$ cat src/rtl/prio_irq_ctrl_if.sv
// rtl/prio_irq_ctrl_if.sv - grant handshake between the controller and its consumer
interface prio_irq_ctrl_if;
  logic       irq_valid;
  logic [2:0] irq_code;
  logic       irq_ack;

  modport master (output irq_valid, output irq_code, input irq_ack);
  modport slave  (input irq_valid, input irq_code, output irq_ack);
endinterface

$ cat src/rtl/prio_irq_ctrl.sv
// rtl/prio_irq_ctrl.sv - pending capture, masking and fixed-priority grant of eight request lines
module prio_irq_ctrl #(
  parameter bit EDGE_MODE = 1'b1,
  parameter int N_REQ     = 8
) (
  input  logic                 clk,
  input  logic                 rst,
  input  logic [N_REQ-1:0]     req_in,
  input  logic [N_REQ-1:0]     mask,
  input  logic                 ovf_clr,
  output logic [N_REQ-1:0]     pending,
  output logic                 overflow,
  prio_irq_ctrl_if.master      irq
);

  localparam logic [0:0] S_IDLE    = 1'b0;
  localparam logic [0:0] S_PRESENT = 1'b1;

  logic [0:0]       state;
  logic [N_REQ-1:0] req_q;
  logic [N_REQ-1:0] evt;
  logic [N_REQ-1:0] clr;
  logic [N_REQ-1:0] eligible;
  logic [2:0]       enc_code;

  always_comb begin
    evt = EDGE_MODE ? (req_in & ~req_q) : req_in;
    clr = '0;
    if (irq.irq_valid && irq.irq_ack)
      clr = {{(N_REQ-1){1'b0}}, 1'b1} << (3'd7 - irq.irq_code);
    eligible = pending & mask;
  end

  // Ascending scan so the highest eligible line is the last assignment to win.
  always_comb begin
    enc_code = '0;
    for (int k = 0; k < N_REQ; k++)
      if (eligible[k]) enc_code = 3'(N_REQ - 1 - k);
  end

  always_ff @(posedge clk) begin
    if (rst) begin
      req_q         <= '0;
      pending       <= '0;
      overflow      <= 1'b0;
      irq.irq_valid <= 1'b0;
      irq.irq_code  <= '0;
      state         <= S_IDLE;
    end else begin
      req_q   <= req_in;
      pending <= (pending & ~clr) | evt;
      if (|(evt & pending & ~clr))
        overflow <= 1'b1;
      else if (ovf_clr)
        overflow <= 1'b0;

      case (state)
        S_IDLE: begin
          if (|eligible) begin
            irq.irq_code  <= enc_code;
            irq.irq_valid <= 1'b1;
            state         <= S_PRESENT;
          end
        end
        S_PRESENT: begin
          if (irq.irq_ack) begin
            irq.irq_valid <= 1'b0;
            state         <= S_IDLE;
          end
        end
        default: state <= S_IDLE;
      endcase
    end
  end

endmodule

$ cat src/flat_wrapper.sv
// flat-port wrapper written by rule: the top's interface ports become plain ports
module prio_irq_ctrl_flat 
#(
  parameter bit EDGE_MODE = 1'b1,
  parameter int N_REQ     = 8
)
  (clk, rst, req_in, mask, ovf_clr, pending, overflow, irq_irq_valid, irq_irq_code, irq_irq_ack);
  prio_irq_ctrl_if irq_i ();
  input  logic clk;
  input  logic rst;
  input  logic [N_REQ-1:0] req_in;
  input  logic [N_REQ-1:0] mask;
  input  logic ovf_clr;
  output logic [N_REQ-1:0] pending;
  output logic overflow;
  output wire logic [$bits(irq_i.irq_valid)-1:0] irq_irq_valid;
  output wire logic [$bits(irq_i.irq_code)-1:0] irq_irq_code;
  input wire logic [$bits(irq_i.irq_ack)-1:0] irq_irq_ack;
  assign irq_irq_valid = irq_i.irq_valid;
  assign irq_irq_code = irq_i.irq_code;
  assign irq_i.irq_ack = irq_irq_ack;
  prio_irq_ctrl #(.EDGE_MODE(EDGE_MODE), .N_REQ(N_REQ)) u_core (.clk(clk), .rst(rst), .req_in(req_in), .mask(mask), .ovf_clr(ovf_clr), .pending(pending), .overflow(overflow), .irq(irq_i));
endmodule
$ cat config.mk
export PLATFORM = asap7
export DESIGN_NAME = prio_irq_ctrl_flat
export DESIGN_NICKNAME = d
export VERILOG_FILES = /design/src/rtl/prio_irq_ctrl_if.sv /design/src/rtl/prio_irq_ctrl.sv /design/src/flat_wrapper.sv
export SDC_FILE = /design/constraint.sdc
export NUM_CORES = 1
export LEC_CHECK = 0
export ABC_CLOCK_PERIOD_IN_PS = 272
export BUFFER_PORTS_ARGS = -buffer_cell BUFx2_ASAP7_75t_R
export CORE_MARGIN = 1
export CORE_UTILIZATION = 30
export CORNER = BC
export CTS_BUF_LIST = BUFx16f_ASAP7_75t_R
export CTS_CLUSTER_DIAMETER = 20
export DETAILED_ROUTE_END_ITERATION = 10
export PLACE_DENSITY = 0.58
export SKIP_LAST_GASP = 1
export SLEW_MARGIN = 30
export SYNTH_ARGS = -nofsm -noshare
export SYNTH_HDL_FRONTEND = slang
export SYNTH_SLANG_ARGS = --single-unit
export TNS_END_PERCENT = 30
$ cat constraint.sdc
# times in ps, capacitances in fF
create_clock -name clk -period 272 [get_ports clk]
set_input_delay 54.4 -clock clk [delete_from_list [all_inputs] [get_ports clk]]
set_output_delay 54.4 -clock clk [all_outputs]
set_load 5 [all_outputs]
==> results_dict.tcl, run 1 <==
set metrics [dict create \
    yosys.area_share.simple_pct 27.8 \
    die_h_um 9.25 \
    die_w_um 9.25 \
    io_buffers 32 \
    place_ws_ps 88.1 \
    tns_ps 0 \
    drtIter0Drc 15 \
    synth_commonest_cells "DFFHQNx1, AND2x2, INVx1, OA21x2, NAND2x1" \
    seq_area_frac_synth_pct 40.6 \
    synth_area_leaders "DFFHQNx1, OA21x2, AND2x2" \
    diodes 0 \
    startpoint_type "flop" \
    synth.distinct_cells 28 \
    rows 26 \
    layout_min_cycle_time_ps 175 \
    use_m2_pct 10.3 \
    nNetsFinal 176 \
    detailedPlacementHpwl_um 259 \
    slew_headroom_pct 80.3 \
    place_congestion 0.496 \
    cts_resized 0 \
    vias 1188 \
    grt_overflow 0 \
    synth_compound_area_share_pct 23.4 \
    crit_path_max_fanout 7 \
    synth-xor-area-share_pct 0 \
    syn_area_um2 15.8 \
    final-hold-violation-count 0 \
    cts_tree "built" \
    cts_sinks 22 \
    path_class "reg2out" \
    drtAntennaViolNets 0 \
    final.setup_skew_ps 1.70 \
    period_share_pct 64.4 \
    avgSynthCellArea_um2 0.128 \
    powerDensity_nw_per_um2 18400 \
    ioPinCount 33 \
    fin_ws_ps 97.0 \
    cts_root_buf "BUFx16f" \
    track_usage_pct 4.74 \
    slew_violations 0 \
    place_inst 203 \
    path_cells "INVx1 > BUFx2" \
    numCtsBuffers 3 \
    ys.flop_type "DFFHQNx1" \
    dr.pass1.iters 2 \
    status "complete, no violations" \
    ir_drop_mv 5.03 \
    crit_path_max_incr_delay_ps 48 \
    synthCells 123 \
    stdcell_count 206 \
    htree_levels 1 \
    wl_per_cell_um 1.54 \
    power_leakage_uw 0.0118 \
    synthAdderAreaFrac_pct 0 \
    synth_comb_area_leader "simple AND/OR/NAND/NOR gates" \
    clockBufferDepth 2 \
    start_util_pct 31.3 \
    synth_warnings 1 \
    yosys_register_bits 22 \
    postCtsHoldBufs 0 \
    async_flop_share_pct 0 \
    rsz0062_at_grt "no" \
    worstPathRequired_ps 218 \
    drive_gt1_share_pct 49.4 \
    global_route.usage.m3_pct 8.95 \
    timing.critical_path.buf_inv 2 \
    top_usage_layer "M2" \
    drv_cap 0 \
    die_area_um2 85.6 \
    syn_to_final_growth_pct 28.5 \
    syn_nets 143 \
    cp-end-kind "primary output" \
    synth.most_common_cell "DFFHQNx1" \
    finalWirelength_um 318 \
    grt_max_degree 13 \
    synth.top_cell.area_share_pct 40.6 \
    use_m4_pct 2.27 \
    hold_class "in2reg" \
    cp.arrival_ps 121 \
    drc_errors 0 \
    timing.hold.ws_ps 40.1 \
    grt_pass1_vias 1194 \
    synth_top_area_cell "DFFHQNx1" \
    via_per_inst 5.77 \
    post-cts-setup-buffer-count 0 \
    clk_pin_slew_worst_paths_ps 9 \
    slowest_stage "DFFHQNx1" \
    core_area_um2 50.4 \
    setup_viol 0 \
    crit_family "flip-flops" \
    max_freq_mhz 5710 \
    worst_pin_slew_ps 63.0 \
    grt_first_pass_wirelength_um 521 \
    insertion_delay_ps 29 \
]
[path summary, 6_finish.rpt]
check / from / end / slack (ps) / cells past startpoint
max: u_core.irq.irq_code[1] / irq_irq_code[1] / 97 / 2
min: req_in[3] / u_core.req_q[3] / 40 / 2
max reg2reg: u_core.pending[5] / u_core.irq.irq_code[0] / 99 / 5
min reg2reg: u_core.req_q[0] / u_core.pending[0] / 52 / 2
[area by class of cell]
class / count / area (um^2)
clock buffers: 3 / 0.962
fillers: 249 / 30.1
inverters: 19 / 0.991
multi-input cells: 78 / 8.08
flip-flops and latches: 22 / 6.42
well taps: 52 / 1.52
repair buffers: 32 / 2.33
[per-stage QoR]
| step | area [um^2] | total power, uW | util (%) |
|---|---|---|---|
| after floorplan | 15.8 | 210 | - |
| after global placement | 19.3 | 230 | 38.3 |
| after detailed placement | 19.3 | 230 | 38.3 |
| after CTS | 20.3 | 374 | 40.3 |
| after global routing | 20.3 | 381 | 40.3 |
| final | 20.3 | 373 | 40.3 |
[worst reg2reg max path, stage by stage (launching register included)]
cell and delay (ps):
DFFHQNx1 52, INVx4 9, AO22x2 24, OR4x1 31, OA211x2 31, AO32x1 21
[report_power, final]
part | internal (uW) | switching, uW
Sequential | 135 | 11.9
Clock | 101 | 44.2
Combinational | 37.7 | 43.3
Total | 273 | 99.5
[cells by family (layout without fill, tap and decap cells)]
group / after synthesis / in the layout
compound gates: 31 / 31
flops: 22 / 22
buf+inv: 23 / 54
simple gates: 47 / 47
[per-layer routing]
| metal | wire, um | up-vias |
|---|---|---|
| M7 | 0 | - |
| M6 | 0 | 0 |
| M5 | 14 | 0 |
| M4 | 28 | 19 |
| M3 | 144 | 67 |
| M2 | 130 | 608 |
| M1 | - | 494 |
[registers in the layout, indices dropped and copies added (netlist names)]
register / count
u_core.overflow: 1
u_core.state: 1
u_core.req_q: 8
u_core.irq.irq_code: 3
u_core.pending: 8
u_core.irq.irq_valid: 1
[cell usage in the layout (no fill, tap or decap), types with 3 or more instances in the layout]
cell,count
BUFx2,32
DFFHQNx1,22
INVx1,10
OA21x2,10
AND2x2,10
NAND2x1,9
INVx2,8
NOR2x1,8
AND5x1,7
OR3x1,6
AO22x2,4
OA211x2,4
AOI21x1,3
BUFx16f,3
Power figures use the tool's default switching activity.
==> inputs of run 2 (changes only) <==
ABC_CLOCK_PERIOD_IN_PS = 160   (was 272)
PLACE_DENSITY = 0.6   (was 0.58)
clock period = 160 ps   (was 272 ps; I/O delays follow)
==> run 2 against run 1 <==
Via count rose by 5.0%. Critical path type is now reg2reg. Routed wire length up 10%. Critical endpoint is now u_core.irq.irq_code[0]. Non-clock buffer count increased by 16. Sequential power is 67% higher. Final cell count is 8.3% higher. Largest cell class unchanged. Die area is the same.
==> results_dict.tcl, run 2 (synthesis gave the netlist of run 1 again) <==
set metrics [dict create \
    postCtsHoldBufs 0 \
    syn_to_final_growth_pct 37.9 \
    startpoint_type "flop" \
    hold_class "in2reg" \
    die_area_um2 85.6 \
    final.setup_skew_ps 1.22 \
    drv_cap 0 \
    drive_gt1_share_pct 55.0 \
    nNetsFinal 192 \
    global_route.usage.m3_pct 11.1 \
    final_common_cell "BUFx2" \
    drtIter0Drc 25 \
    cts_root_buf "BUFx16f" \
    path_cells "INVx2 > AO22x2 > OR4x1 > BUFx3 > NAND2x1 > AO32x1" \
    crit_path_max_fanout 3 \
    die_w_um 9.25 \
    tns_ps 0 \
    power_leakage_uw 0.0133 \
    drc_errors 0 \
    htree_levels 1 \
    cp.arrival_ps 175 \
    cts_tree "built" \
    slowest_stage "DFFHQNx1" \
    grt_max_degree 13 \
    grt_overflow 0 \
    layout_min_cycle_time_ps 156 \
    whs_path_depth 2 \
    timing.critical_path.buf_inv 2 \
    via_per_inst 5.59 \
    rows 26 \
    crit_path_max_incr_delay_ps 42 \
    ir_drop_mv 9.78 \
    insertion_delay_ps 28 \
    clockBufferDepth 2 \
    stdcell_area_um2 21.8 \
    max_freq_mhz 6400 \
    critical_path_cell_count 6 \
    use_m4_pct 2.08 \
    drtAntennaViolNets 0 \
    setup_viol 0 \
    use_m2_pct 10.2 \
    timing.hold.ws_ps 11.6 \
    power.total_uw 662 \
    diodes 0 \
    detailedPlacementHpwl_um 287 \
    post_dp_cell_area_um2 20.7 \
    largest_registers "u_core.pending x8, u_core.req_q x8, u_core.irq.irq_code x3" \
    worstPathRequired_ps 179 \
    wl_per_cell_um 1.57 \
    io_buffers 32 \
    dr.pass1.iters 3 \
    cts_sinks 22 \
    numCtsBuffers 3 \
    start_util_pct 31.3 \
    cp-end-kind "flop" \
    r2r_cells 6 \
    slew_violations 0 \
    top_usage_layer "M3" \
    most-common-layout-cells "BUFx2, DFFHQNx1, BUFx3" \
    post-cts-setup-buffer-count 0 \
    rsz0062_at_grt "no" \
    final-hold-violation-count 0 \
    cts_resized 0 \
    path_class "reg2reg" \
    grt_pass1_vias 1338 \
    clk_pin_slew_worst_paths_ps 9 \
    crit_family "compound AO/OA/AOI/OAI gates" \
    period_share_pct 97.6 \
    place_congestion 0.478 \
    ioPinCount 33 \
    grt_first_pass_wirelength_um 580 \
    die_h_um 9.25 \
    track_usage_pct 5.27 \
    slew_headroom_pct 81.2 \
    finalWirelength_um 350 \
    core_area_um2 50.4 \
    worst_pin_slew_ps 60.1 \
    status "complete, no violations" \
    vias 1247 \
    powerDensity_nw_per_um2 30400 \
]
==> run 2: cell count changes in the layout (fill, tap and decap cells not counted), sizes merged <==
| cell | previous run | this run |
|---|---|---|
| INV | 19 | 20 |
| BUF | 35 | 51 |
==> run 2: layout make-up <==
class	instances	area, um^2
clock buffers	3	0.962
multi-input cells	78	8.08
fillers	281	28.6
clock inverters	1	0.0583
repair buffers	48	3.73
well taps	52	1.52
inverters	19	0.991
flip-flops and latches	22	6.43
==> run 2: routing by layer <==
metal	wire, um	vias to the layer above
M1	-	527
M2	130	639
M3	173	58
M4	26	23
M5	19	0
M6	0	0
M7	0	-
==> run 2: through the flow <==
step / std cells / util (%) / setup slack (ps)
4_1_cts: 223 / 43.2 / 4.39
3_3_place_gp: 219 / 41.2 / 3.49
6_report: 223 / 43.2 / 3.76
2_1_floorplan: 123 / - / -12.1
3_5_place_dp: 219 / 41.2 / 2.21
5_1_grt: 223 / 43.2 / 0.567
==> run 2: final timing paths <==
check,from,to,slack [ps]
min,rst,u_core.state,12
max reg2reg,u_core.pending[7],u_core.irq.irq_code[0],4
min reg2reg,u_core.req_q[0],u_core.pending[0],53
max,u_core.pending[7],u_core.irq.irq_code[0],4
==> run 2: worst reg2reg max path, stage delays in order, from the launching register on <==
cell      delay, ps
DFFHQNx1         42
INVx2             8
AO22x2           23
OR4x1            28
BUFx3            15
NAND2x1          11
AO32x1           20
==> run 2: power by group <==
group | total, uW | switching [uW] | internal [uW]
registers | 245 | 15.7 | 229
clock network | 253 | 80.0 | 173
logic | 163 | 82.8 | 80.6
